## config.mk

```make
export PLATFORM = ihp-sg13g2
export DESIGN_NAME = stopwatch_ctrl
export DESIGN_NICKNAME = d
export VERILOG_FILES = /design/src/rtl/stopwatch_pkg.sv /design/src/rtl/btn_debounce.sv /design/src/rtl/stopwatch_ctrl.sv
export SDC_FILE = /design/constraint.sdc
export NUM_CORES = 1
export LEC_CHECK = 0
export ABC_AREA = 0
export BUFFER_PORTS_ARGS = -buffer_cell sg13g2_buf_2
export CORE_MARGIN = 22
export CORE_UTILIZATION = 48
export DETAILED_ROUTE_END_ITERATION = 8
export PLACE_DENSITY = 0.67
export RECOVER_POWER = 50
export SYNTH_ARGS = -nofsm -noshare
export SYNTH_HDL_FRONTEND = slang
export SYNTH_SLANG_ARGS = --single-unit
```

## constraint.sdc

```tcl
create_clock -name clk -period 5.6 [get_ports clk]
set_input_delay 0.56 -clock clk [delete_from_list [all_inputs] [get_ports clk]]
set_output_delay 0.56 -clock clk [all_outputs]
set_load 0.01 [all_outputs]
```

## src/rtl/stopwatch_pkg.sv

```systemverilog
// Shared definitions for the stopwatch control slice: FSM encoding,
// button index map and a counter-width helper.
package stopwatch_pkg;

    typedef enum logic [1:0] {
        IDLE  = 2'd0,
        RUN   = 2'd1,
        PAUSE = 2'd2
    } sw_state_e;

    localparam int NUM_BTNS  = 4;
    localparam int BTN_CLEAR = 0;
    localparam int BTN_STOP  = 1;
    localparam int BTN_LAP   = 2;
    localparam int BTN_START = 3;

    // Keeps counters at least one bit wide when a parameter is set to 1.
    function automatic int cnt_width(input int n);
        return (n > 1) ? $clog2(n) : 1;
    endfunction

endpackage

```

## src/rtl/btn_debounce.sv

```systemverilog
// One button: two-flop synchroniser, stable-level debounce and a
// single-cycle press pulse on the debounced released->pressed edge.
module btn_debounce
    import stopwatch_pkg::*;
#(
    parameter int DEBOUNCE_CYCLES = 80000
) (
    input  logic clk,
    input  logic rst,
    input  logic btn_n_i,
    output logic press_o
);

    localparam int            CW       = cnt_width(DEBOUNCE_CYCLES);
    localparam logic [CW-1:0] CNT_LAST = CW'(DEBOUNCE_CYCLES - 1);

    logic [1:0]    sync_q;
    logic          pressed;
    logic          level_q, level_d;
    logic          level_dly_q;
    logic [CW-1:0] cnt_q, cnt_d;

    assign pressed = ~sync_q[1];

    // The counter only runs while the synced input disagrees with the
    // debounced level, so any bounce back to the old level restarts it.
    always_comb begin
        level_d = level_q;
        cnt_d   = '0;
        if (pressed != level_q) begin
            if (cnt_q == CNT_LAST) begin
                level_d = pressed;
            end else begin
                cnt_d = cnt_q + 1'b1;
            end
        end
    end

    always_ff @(posedge clk or posedge rst) begin
        if (rst) begin
            sync_q      <= 2'b11;
            level_q     <= 1'b0;
            level_dly_q <= 1'b0;
            cnt_q       <= '0;
        end else begin
            sync_q      <= {sync_q[0], btn_n_i};
            level_q     <= level_d;
            level_dly_q <= level_q;
            cnt_q       <= cnt_d;
        end
    end

    assign press_o = level_q & ~level_dly_q;

endmodule

```

## src/rtl/stopwatch_ctrl.sv

```systemverilog
// Stopwatch control sequencer: button conditioning, IDLE/RUN/PAUSE FSM,
// free-running tick divider and lap-display hold timer; all outputs registered.
module stopwatch_ctrl
    import stopwatch_pkg::*;
#(
    parameter int TICK_DIV        = 800000,
    parameter int DEBOUNCE_CYCLES = 80000,
    parameter int LAP_HOLD_TICKS  = 20
) (
    input  logic       clk,
    input  logic       rst,
    input  logic [3:0] btn_n,
    output logic       count_en,
    output logic       count_clr,
    output logic       lap_capture,
    output logic       show_lap,
    output logic       running,
    output logic [1:0] state
);

    localparam int            DW        = cnt_width(TICK_DIV);
    localparam int            HW        = cnt_width(LAP_HOLD_TICKS + 1);
    localparam logic [DW-1:0] DIV_LAST  = DW'(TICK_DIV - 1);
    localparam logic [HW-1:0] HOLD_LOAD = HW'(LAP_HOLD_TICKS);

    logic [NUM_BTNS-1:0] press;

    for (genvar i = 0; i < NUM_BTNS; i++) begin : g_btn
        btn_debounce #(
            .DEBOUNCE_CYCLES(DEBOUNCE_CYCLES)
        ) u_btn (
            .clk    (clk),
            .rst    (rst),
            .btn_n_i(btn_n[i]),
            .press_o(press[i])
        );
    end

    logic          ev_clear, ev_stop, ev_start, ev_lap;
    logic          tick;
    logic          lap_act;
    logic [DW-1:0] div_q, div_d;
    sw_state_e     state_q, state_d;
    logic [HW-1:0] hold_q, hold_d;
    logic          count_en_q, count_en_d;
    logic          count_clr_q, count_clr_d;
    logic          lap_capture_q, lap_capture_d;
    logic          show_lap_q, show_lap_d;
    logic          running_q, running_d;

    // Only the highest-priority press is acted on in a given cycle.
    assign ev_clear = press[BTN_CLEAR];
    assign ev_stop  = press[BTN_STOP]  & ~ev_clear;
    assign ev_start = press[BTN_START] & ~ev_clear & ~press[BTN_STOP];
    assign ev_lap   = press[BTN_LAP]   & ~ev_clear & ~press[BTN_STOP] & ~press[BTN_START];

    assign tick    = (div_q == DIV_LAST);
    assign div_d   = tick ? '0 : div_q + 1'b1;
    assign lap_act = ev_lap && (state_q == RUN || state_q == PAUSE);

    always_ff @(posedge clk or posedge rst) begin
        if (rst) begin
            state_q <= IDLE;
            div_q   <= '0;
        end else begin
            state_q <= state_d;
            div_q   <= div_d;
        end
    end

    always_comb begin
        state_d = state_q;
        if (ev_clear) begin
            state_d = IDLE;
        end else if (ev_stop) begin
            if (state_q == RUN) state_d = PAUSE;
        end else if (ev_start) begin
            if (state_q == IDLE || state_q == PAUSE) state_d = RUN;
        end
        if (state_d != IDLE && state_d != RUN && state_d != PAUSE) state_d = IDLE;
    end

    // A lap winning the cycle still lets a coincident tick advance the count.
    always_comb begin
        count_en_d    = tick && (state_q == RUN) && !ev_clear && !ev_stop;
        count_clr_d   = ev_clear;
        lap_capture_d = lap_act;
        hold_d        = hold_q;
        if (ev_clear) begin
            hold_d = '0;
        end else if (lap_act) begin
            hold_d = HOLD_LOAD;
        end else if (tick && hold_q != '0) begin
            hold_d = hold_q - 1'b1;
        end
        show_lap_d = (hold_d != '0);
        running_d  = (state_d == RUN);
    end

    always_ff @(posedge clk or posedge rst) begin
        if (rst) begin
            hold_q        <= '0;
            count_en_q    <= 1'b0;
            count_clr_q   <= 1'b0;
            lap_capture_q <= 1'b0;
            show_lap_q    <= 1'b0;
            running_q     <= 1'b0;
        end else begin
            hold_q        <= hold_d;
            count_en_q    <= count_en_d;
            count_clr_q   <= count_clr_d;
            lap_capture_q <= lap_capture_d;
            show_lap_q    <= show_lap_d;
            running_q     <= running_d;
        end
    end

    assign count_en    = count_en_q;
    assign count_clr   = count_clr_q;
    assign lap_capture = lap_capture_q;
    assign show_lap    = show_lap_q;
    assign running     = running_q;
    assign state       = state_q;

endmodule
```

# Word-level counts from Yosys, hierarchy flattened
# Index checks and enable logic that the tools add are counted.
# Widths: inputs -> output; s select.
[word_totals]
regBits = 116
out_inout_bits = 7
input_bits = 6
elab_cells = 102
[classes]
eq_ne = 14
muxes = 18
addsub = 6
n_bitwise = 21
n_reduce_logical = 19
[op_table]
columns = ["cell", "count"]
rows = [
  ["$mux 17", 8],
  ["$add 17x1->17 const B", 4],
  ["$eq 17x17->1 const B", 4],
  ["$add 20x1->20 const B", 1],
  ["$eq 20x20->1 const B", 1],
  ["$mux 20", 1],
  ["$mux 5", 3],
  ["$mux 2", 6],
  ["$not 1->1", 11],
  ["$and 1x1->1", 10],
  ["$reduce_bool 5->1", 2],
  ["$reduce_and 2->1", 4],
  ["$logic_and 1x1->1", 7],
  ["$sub 5x1->5 const B", 1],
  ["$eq 2x1->1 const B", 2],
  ["$ne 1x1->1", 4],
  ["$eq 2x2->1 const B", 1],
  ["$logic_not 1->1", 2],
  ["$logic_not 2->1", 1],
  ["$logic_or 1x1->1", 2],
  ["$ne 2x1->1 const B", 1],
  ["$ne 2x2->1 const B", 1],
  ["$reduce_bool 2->1", 1],
]

# Longest topological paths before layout
# Gate-level depths: netlist (run 1).
[logic_depth]
word_depth = 13
ltp_mapped = 8
ltp_nobuf = 6

# Cells and area by module
# A second synthesis (run 1) with hierarchy kept.
[hier_totals]
cells_unflattened = 543
hier_area_um2 = 9962.9
[modules_own_cells]
columns = ["mod", "cells_each", "instances", "seq_area_each_um2", "area_each_um2"]
rows = [
  ["btn_debounce", 99, 4, 1028.8, 1812.6],
  ["stopwatch_ctrl", 147, 1, 1518.7, 2712.5],
]

# Least setup slack after synthesis (run 1)
# No wires, ideal clock.
[synth_path]
path_kind = "reg2reg"
startpoint = "register div_q[0]"
endpoint = "register show_lap_q (netlist: show_lap)"
setup_slack_ns = 4.202
synth_period_minus_slack_ns = 1.398
path_buffers = 1
arrival_time_ns = 1.274
setup_time_ns = 0.124
t_required_ns = 5.476
path_stages_with_launch = 8
cell_sequence = "dfrbpq_1 > buf_8 > nand4_1 > or4_1 > nor4_2 > mux2_1 > and2_1 > or4_1"
[synth_via]
elab_chain_cells = 6
[synth_lines]
columns = ["element", "line_no", "text"]
rows = [
  ["start: declaration", "stopwatch_ctrl.sv:42", "logic [DW-1:0] div_q, div_d;"],
  ["start signal: assignment", "stopwatch_ctrl.sv:67", "div_q <= div_d;"],
  ["$eq 20x20->1", "stopwatch_ctrl.sv:57", "assign tick = (div_q == DIV_LAST);"],
  ["$logic_and 1x1->1", "stopwatch_ctrl.sv:93", "end else if (tick && hold_q != '0) begin"],
  ["$mux 5", "stopwatch_ctrl.sv:93", ""],
  ["$mux 5", "stopwatch_ctrl.sv:91", "end else if (lap_act) begin"],
  ["$mux 5", "stopwatch_ctrl.sv:89", "if (ev_clear) begin"],
  ["via hold_d[3]", "stopwatch_ctrl.sv:44", "logic [HW-1:0] hold_q, hold_d;"],
  ["$reduce_bool 5->1", "stopwatch_ctrl.sv:96", "show_lap_d = (hold_d != '0);"],
  ["via show_lap_d", "stopwatch_ctrl.sv:48", "logic show_lap_q, show_lap_d;"],
  ["end signal: assignment", "stopwatch_ctrl.sv:113", "show_lap_q <= show_lap_d;"],
  ["end: declaration", "stopwatch_ctrl.sv:48", ""],
]
# The timed path passes the listed nets, and every way through them passes these cells.
# A chain may end at the register's enable or synchronous reset.

# Worst setup path after layout (run 1)
# Ends and elaborated chain as after synthesis.

==> results of run 1 <==
[how the worst max path moves through the flow]
stage                        start                 endpoint
after CTS                 div_q[0]                 show_lap
final                     div_q[0]                 show_lap
after detailed placement       rst  g_btn[2].u_btn.cnt_q[4]
after global routing      div_q[0]                 show_lap
after global placement         rst  g_btn[2].u_btn.cnt_q[4]
after floorplan                rst                count_clr
[worst max-delay path, delay by kind of cell (launching register included)]
family	cells	cell delay, ns
flops	1	0.23
mux	1	0.21
simple gates	5	0.97
[power breakdown]
group | internal (mW) | switching, mW | total, mW
logic | 0.00779 | 0.0178 | 0.0257
clock network | 0.851 | 0.319 | 1.17
registers | 1.12 | 0.00512 | 1.12
total | 1.98 | 0.342 | 2.32
[registers in the layout (all words and copies together), names as in the netlist]
register / count
running: 1
g_btn.u_btn.sync_q: 8
state: 1
count_en: 1
show_lap: 1
g_btn.u_btn.level_dly_q: 4
g_btn.u_btn.cnt_q: 68
count_clr: 1
g_btn.u_btn.level_q: 4
div_q: 20
lap_capture: 1
hold_q: 5
[logic make-up (layout without fill, tap and decap cells)]
logic type / count (synthesis) / after routing / synth area share
xor gates and xnor gates: 88 / 88 / 0.137
DFF: 115 / 115 / 0.603
buffers and inverters: 35 / 117 / 0.0268
muxes: 5 / 5 / 0.00971
AOI/OAI and AO/OA: 9 / 9 / 0.0101
and+or+nand+nor: 225 / 225 / 0.213
[cells in the mapped netlist]
cell type	count
dfrbpq_1	115
nor2_1	88
xnor2_1	45
xor2_1	43
nand2_1	34
nand3_1	23
inv_1	21
nand4_1	18
buf_1	11
nand2b_1	9
nor3_1	8
and4_1	6
nor4_1	6
or2_1	6
and2_1	5
mux2_1	5
nor2b_1	5
or4_1	5
nand3b_1	4
a21o_1	3
and3_1	3
nor4_2	3
o21ai_1	3
a21oi_1	2
buf_8	2
a22oi_1	1
buf_2	1
nor2_2	1
or3_1	1
[cell type report]
class / count / area [um2]
clock inverters: 13 / 70.8
multi-input cells: 327 / 3450
flip-flops and latches: 115 / 5630
repair buffers: 34 / 269
inverters: 21 / 114
clock buffers: 49 / 1500
fillers: 936 / 7900
[routing by layer]
metal | GRT usage | vias to the layer above
Metal5 | 0 | -
Metal4 | 0.000803 | 0
Metal3 | 0.0791 | 40
Metal2 | 0.134 | 1494
Metal1 | - | 1820
==> flow_summary.json, run 1 <==
{
  "hold_start": "g_btn[1].u_btn.sync_q[0]",
  "insertion_delay_ns": 0.37,
  "clkSlewWorstSetupHoldPaths_ns": 0.02,
  "worstPathArrival_ns": 1.77,
  "yosysSeqAreaShare": 0.603,
  "rsz0062_at_grt": "false",
  "r2r_end": "show_lap",
  "ctsHoldBuffers": 0,
  "antenna_found_initial": 0,
  "pre_cts_slack_ns": 3.98,
  "route.detailed.drc": 0,
  "overflow": 0,
  "root_buffer": "buf_8",
  "final_common_cell": "dfrbpq_1",
  "placeableCoreArea_um2": 18900,
  "hp-class": "reg2reg",
  "max-slew-margin-rel": 0.869,
  "clock_skew_ns": 0.0105,
  "power_mw": 2.32,
  "tns_ns": 0,
  "cts_setup_buffers": 0,
  "r2r-start": "div_q[0]",
  "leakage_nw": 573,
  "setup_viol": 0,
  "start_kind": "flip-flop",
  "synth_top_cell_area_share": 0.603,
  "min_period_ns": 1.52,
  "slowest_stage": "or4_1",
  "diodes": 0,
  "fp-row-count": 36,
  "drv_fanout": 1,
  "die_w_um": 183,
  "grt_max_degree": 17,
  "crit_fanout": 6,
  "htreeDepth": 5,
  "critPathKind": "reg2reg",
  "endpoint_kind": "flip-flop",
  "syn_avg_cell_area_um2": 19.6,
  "routed_wl_um": 11900,
  "cts_buffers": 49,
  "synth_area_leaders": "dfrbpq_1 (60%), xnor2_1 (7.0%), nor2_1 (6.8%)",
  "reg2reg_depth": 6,
  "drive_gt1_frac": 0.116,
  "syn_nets": 483,
  "violations": "max-fanout violations",
  "initial_core_util": 0.493,
  "drt-metal2-wl_um": 6700,
  "post-route-util": 0.583,
  "via_per_inst": 6.00,
  "layout.nets": 554,
  "max_freq_mhz": 657,
  "clockBufferDepth": 3,
  "cts_resized": 0,
  "yosysTopAreaCell": "dfrbpq_1",
  "die_area_um2": 33700,
  "clock_sinks": 115,
  "drt_iter0_drc": 185,
  "whs_ns": 0.193,
  "slew_viol_final": 0,
  "crit_top_cell": "or4_1",
  "area_delta_synth_final_pct": 18.3,
  "power_density_nw_per_um2": 210,
  "wl_metal3_um": 5020,
  "slowest_delay_ns": 0.29,
  "syn_inst": 477,
  "vdd_drop_max_mv": 2.25,
  "die_y_um": 183,
  "grt_pass1_vias": 3565,
  "io_pins": 13,
  "dr_wl_metal4_um": 164,
  "drtPass1Iterations": 4,
  "dpl_cell_area_um2": 9470,
  "stdcell_area_um2": 11000,
  "status": "complete, but fails checks",
  "r2r_slack_ns": 4.08,
  "grt_pass1_wl_um": 20600,
  "place.detailed.hpwl_um": 8090,
  "final.setup.worst_slack_ns": 4.08,
  "yosys_warnings": 1,
  "worst_slew_pin_slew_ns": 0.330,
  "maxCapViolCount": 0,
  "finalCritPeriodShare": 0.272,
  "vias": 3354,
  "nWellTaps": 0,
  "dp_cells": 497,
  "crit_path_cell_trace": "nand4_1 > or4_1 > nor4_2 > mux2_1 > and2_1 > or4_1",
  "synth.ff_latch_count": 115,
  "instances_no_fill": 559,
  "routedWlPerCell_um": 21.3,
  "cts_tree": "built",
  "ant_nets": 0,
  "top_layer_used": "Metal4",
  "port_buffers": 12,
  "hold_violations": 0,
  "synth_cell_types": 29,
  "grtUsageTotal": 0.0519,
  "worst-endpoint-required_ns": 5.84,
  "hold_depth": 0,
  "holdPathEnd": "g_btn[1].u_btn.sync_q[1]",
  "layout_common_cells": "dfrbpq_1 (115), nor2_1 (88), xnor2_1 (45), xor2_1 (43)",
  "netlist_area_um2": 9340,
  "place.gp.congestion": 0.468
}
No activity file was read; power rests on OpenSTA's default activity.
==> run 2: changes to the inputs <==
==> constraint.sdc (replaced) <==
create_clock -name clk -period 1.43 [get_ports clk]
set_input_delay 0.143 -clock clk [delete_from_list [all_inputs] [get_ports clk]]
set_output_delay 0.143 -clock clk [all_outputs]
set_load 0.01 [all_outputs]
==> run 2 against run 1 <==
The flow still finishes with violations (max-fanout violations). Flip-flop and latch count is the same. Utilization up 1.4 points. Count of clock-buffer cells in the layout stayed put. Non-clock buffer count grew 29. First-iteration DRC count fell by 28%. Via count hardly changed. Clock skew is 0.0044 ns lower. Cell area increased by 2.5%. Wire length rose by 3.1%. Sequential share of layout area fell by 1.2 points. Sequential power rose to 3.9 times the previous value. Clock power increased to 3.9 times the previous value.
==> flow_summary.json, run 2 (same netlist as run 1, synthesis figures left out) <==
{
  "endpoint_kind": "flip-flop",
  "layout.nets": 583,
  "port_buffers": 12,
  "worst_slew_pin_slew_ns": 0.264,
  "vias": 3353,
  "die_area_um2": 33700,
  "violations": "max-fanout violations",
  "diodes": 0,
  "min_period_ns": 1.35,
  "routedWlPerCell_um": 20.8,
  "slew_viol_final": 0,
  "leakage_nw": 562,
  "place.gp.congestion": 0.468,
  "grtUsageTotal": 0.0523,
  "top_register": "g_btn.u_btn.cnt_q",
  "route.detailed.drc": 0,
  "crit_fanout": 4,
  "grt_max_degree": 17,
  "crit_path_cell_trace": "buf_1 > and4_1 > nand4_1 > nor4_2 > nand4_1 > xor2_1 > nor2_1",
  "largest_register_ff_count": 68,
  "vdd_drop_max_mv": 8.30,
  "drt_iter0_drc": 134,
  "worst-endpoint-required_ns": 1.66,
  "max-slew-margin-rel": 0.895,
  "drive_gt1_frac": 0.117,
  "drtPass1Iterations": 4,
  "hp-class": "in2async",
  "rsz0062_at_grt": "true",
  "start_kind": "flip-flop",
  "max_freq_mhz": 739,
  "dpl_cell_area_um2": 9630,
  "setup_viol": 0,
  "cts_tree": "built",
  "ant_nets": 0,
  "clockBufferDepth": 3,
  "fp-row-count": 36,
  "antenna_found_initial": 0,
  "die_w_um": 183,
  "die_y_um": 183,
  "drv_fanout": 1,
  "post-route-util": 0.598,
  "crit_top_cell": "nand4_1",
  "grt_pass1_vias": 3657,
  "slowest_delay_ns": 0.19,
  "htreeDepth": 5,
  "critPathKind": "reg2reg",
  "stdcell_area_um2": 11300,
  "initial_core_util": 0.493,
  "cts_buffers": 49,
  "maxCapViolCount": 0,
  "root_buffer": "buf_8",
  "reg_top3": "g_btn.u_btn.cnt_q x68, div_q x20, g_btn.u_btn.sync_q x8",
  "slowest_stage": "and4_1",
  "insertion_delay_ns": 0.36,
  "clkSlewWorstSetupHoldPaths_ns": 0.02,
  "worstPathArrival_ns": 1.59,
  "clock_skew_ns": 0.00608,
  "layout_common_cells": "dfrbpq_1 (115), nor2_1 (88), xnor2_1 (45), buf_1 (45), xor2_1 (43)",
  "via_per_inst": 5.70,
  "status": "complete, but fails checks",
  "place.detailed.hpwl_um": 8350,
  "hold_violations": 0,
  "routed_wl_um": 12300,
  "clock_sinks": 115,
  "placeableCoreArea_um2": 18900,
  "grt_pass1_wl_um": 20900,
  "finalCritPeriodShare": 0.946,
  "fill_cells": 918,
  "area_delta_synth_final_pct": 21.2,
  "whs_ns": 0.123,
  "power_density_nw_per_um2": 802,
  "final_common_cell": "dfrbpq_1",
  "power_mw": 9.08,
  "nWellTaps": 0,
  "overflow": 0,
  "io_pins": 13
}
[run 2: cell types whose count changed in the layout (fill, tap and decap cells not counted), sizes merged]
cell and delta:
buf +25, dlygate4sd3 +4
[run 2: path summary, 6_finish.rpt]
check                                            to  slack, ns                     start  cells past startpoint
max                                       div_q[19]       0.08                  div_q[1]                      7
max reg2reg                               div_q[19]       0.08                  div_q[1]                      7
min in group clk           g_btn[0].u_btn.sync_q[1]       0.19  g_btn[0].u_btn.sync_q[0]                      0
min                        g_btn[0].u_btn.cnt_q[12]       0.12                       rst                      2
min reg2reg                g_btn[0].u_btn.sync_q[1]       0.19  g_btn[0].u_btn.sync_q[0]                      0
max in group asynchronous                 div_q[15]       0.79                       rst                      4
[run 2: layer usage]
layer   global-route usage  wire, um
Metal2               0.136      7210
Metal3              0.0797      4970
Metal4                   0        80
Metal5                   0         0
[run 2: per-stage QoR]
step	cells	TNS [ns]	setup slack (ns)
3_5_place_dp	517	0	0.0523
3_3_place_gp	517	0	0.0796
6_report	588	0	0.0770
2_1_floorplan	477	0	0.0321
5_1_grt	588	-0.0376	-0.0376
4_1_cts	583	0	0.0384
[run 2: layout make-up]
cell class / instances / area (um2) / area share
Timing Repair Buffer: 63 / 524 / 0.0463
Clock inverter: 13 / 70.8 / 0.00625
Inverter: 21 / 114 / 0.0101
Clock buffer: 49 / 1500 / 0.133
Sequential cell: 115 / 5630 / 0.498
Multi-Input combinational cell: 327 / 3470 / 0.307
[run 2: critical path: cells and delay by family, from the launching register on]
| family | cells | cell delay, ns |
|---|---|---|
| AND/OR/NAND/NOR | 5 | 0.80 |
| flip-flops | 1 | 0.18 |
| XOR/XNOR | 1 | 0.13 |
| buffers and inverters | 1 | 0.12 |
[run 2: power breakdown]
part           total, mW  switching (mW)  internal (mW)
Combinational      0.110          0.0714         0.0383
Sequential          4.40          0.0207           4.38
Clock               4.57            1.24           3.33
Total               9.08            1.33           7.75
[run 2: what timing repair did]
action,in CTS,in global routing
setup buffers,0,5
setup endpoints to repair,0,15
hold endpoints to repair,4,0
hold buffers,4,0
gates resized for setup,0,2
==> run 3: changes to the inputs <==
--- a/config.mk
+++ b/config.mk
@@ -7,7 +7,6 @@
 export LEC_CHECK = 0
 export ABC_AREA = 0
 export BUFFER_PORTS_ARGS = -buffer_cell sg13g2_buf_2
-export CORE_MARGIN = 22
 export CORE_UTILIZATION = 48
 export DETAILED_ROUTE_END_ITERATION = 8
 export PLACE_DENSITY = 0.67
==> run 3 against run 2 <==
The flow still finishes with violations (max-fanout violations). Clock power hardly changed. Flip-flop and latch count stayed put. Power is 0.15% higher. Largest cell class unchanged. Largest power group unchanged.
==> flow_summary.json, run 3 (same netlist as run 1, synthesis figures left out) <==
{
  "critPathKind": "reg2reg",
  "clock_sinks": 115,
  "overflow": 0,
  "crit_path_cell_trace": "nor2b_1 > nand4_1 > buf_4 > nor4_2 > mux2_1 > and2_1 > or4_1",
  "max_freq_mhz": 728,
  "die_w_um": 174,
  "endpoint_kind": "flip-flop",
  "worstPathArrival_ns": 1.61,
  "drive_gt1_frac": 0.117,
  "start_kind": "flip-flop",
  "top_register": "g_btn.u_btn.cnt_q",
  "port_buffers": 12,
  "die_y_um": 174,
  "placeableCoreArea_um2": 18900,
  "reg_top3": "g_btn.u_btn.cnt_q x68, div_q x20, g_btn.u_btn.sync_q x8",
  "grt_max_degree": 17,
  "rsz0062_at_grt": "true",
  "drt_iter0_drc": 103,
  "vdd_drop_max_mv": 8.87,
  "die_area_um2": 30400,
  "nWellTaps": 0,
  "crit_fanout": 4,
  "fp-row-count": 36,
  "hp-class": "reg2reg",
  "diodes": 0,
  "root_buffer": "buf_8",
  "cts_tree": "built",
  "routed_wl_um": 12400,
  "leakage_nw": 562,
  "routedWlPerCell_um": 20.9,
  "drv_fanout": 1,
  "maxCapViolCount": 0,
  "whs_ns": 0.190,
  "worst_slew_pin_slew_ns": 0.300,
  "final_common_cell": "dfrbpq_1",
  "slowest_delay_ns": 0.20,
  "dpl_cell_area_um2": 9630,
  "hold_violations": 0,
  "clockBufferDepth": 3,
  "setup_viol": 0,
  "slew_viol_final": 0,
  "place.detailed.hpwl_um": 8210,
  "area_delta_synth_final_pct": 21.4,
  "via_per_inst": 5.91,
  "largest_register_ff_count": 68,
  "route.detailed.drc": 0,
  "insertion_delay_ns": 0.36,
  "grt_pass1_wl_um": 20800,
  "clkSlewWorstSetupHoldPaths_ns": 0.02,
  "ant_nets": 0,
  "worst-endpoint-required_ns": 1.66,
  "slowest_stage": "or4_1",
  "htreeDepth": 5,
  "post-route-util": 0.599,
  "clock_skew_ns": 0.00925,
  "violations": "max-fanout violations",
  "power_density_nw_per_um2": 802,
  "io_pins": 13,
  "drtPass1Iterations": 4,
  "place.gp.congestion": 0.461,
  "cts_buffers": 49,
  "layout.nets": 587,
  "max-slew-margin-rel": 0.880,
  "stdcell_area_um2": 11300,
  "status": "complete, but fails checks",
  "fill_cells": 921,
  "antenna_found_initial": 0,
  "grtUsageTotal": 0.0572,
  "min_period_ns": 1.37,
  "layout_common_cells": "dfrbpq_1 (115), nor2_1 (88), buf_1 (49), xnor2_1 (45), xor2_1 (43)",
  "initial_core_util": 0.493,
  "grt_pass1_vias": 3621,
  "vias": 3496,
  "finalCritPeriodShare": 0.961
}
[run 3: cell count changes in the layout (fill, tap and decap cells not counted), sizes merged]
cell	delta
buf	+4
[run 3: report_power, final]
part	switching, mW	internal [mW]	total [mW]
Sequential	0.0191	4.38	4.40
Clock	1.25	3.33	4.58
Combinational	0.0733	0.0389	0.112
Total	1.34	7.75	9.10
[run 3: layer usage]
layer,GRT usage,wire [um],vias to the layer above
Metal1,-,-,1881
Metal2,0.152,6980,1571
Metal3,0.0849,5260,44
Metal4,0,153,0
Metal5,0,0,-
[run 3: worst max-delay path, delay by kind of cell, from the launching register on]
| kind | cells | cell delay [ns] |
|---|---|---|
| buffers and inverters | 1 | 0.13 |
| DFF | 1 | 0.19 |
| muxes | 1 | 0.19 |
| and+or+nand+nor | 5 | 0.74 |
[run 3: cell type report]
| type | count | area, um2 | share of cell area |
|---|---|---|---|
| flip-flops and latches | 115 | 5630 | 0.497 |
| multi-input cells | 327 | 3470 | 0.306 |
| clock buffers | 49 | 1500 | 0.133 |
| repair buffers | 67 | 553 | 0.0488 |
| clock inverters | 13 | 70.8 | 0.00624 |
| inverters | 21 | 114 | 0.0101 |
[run 3: what timing repair did]
action                                  4_1_cts  5_1_grt
resized for setup                             0        2
setup buffers                                 0        8
hold buffers                                  4        0
endpoints found under the hold margin         4        0
endpoints found under the setup margin        0       16
[run 3: worst paths after layout]
kind	from	to	cells after the start	slack, ns
setup / recovery	div_q[19]	show_lap	7	0.06
hold / removal	g_btn[3].u_btn.sync_q[0]	g_btn[3].u_btn.sync_q[1]	0	0.19
setup reg to reg	div_q[19]	show_lap	7	0.06
hold reg to reg	g_btn[3].u_btn.sync_q[0]	g_btn[3].u_btn.sync_q[1]	0	0.19
max in group asynchronous	rst	g_btn[0].u_btn.cnt_q[2]	4	0.78
min in group asynchronous	rst	g_btn[3].u_btn.cnt_q[0]	3	0.26
[run 3: stage by stage]
stage	worst slack, ns	cells	TNS (ns)	total power, mW
finish	0.0555	592	0	9.10
global placement	0.0750	518	0	4.54
global route	-0.0409	592	-0.0916	9.35
floorplan	0.0321	477	0	4.50
CTS	0.0227	584	0	9.16
detailed placement	0.0263	518	0	4.54
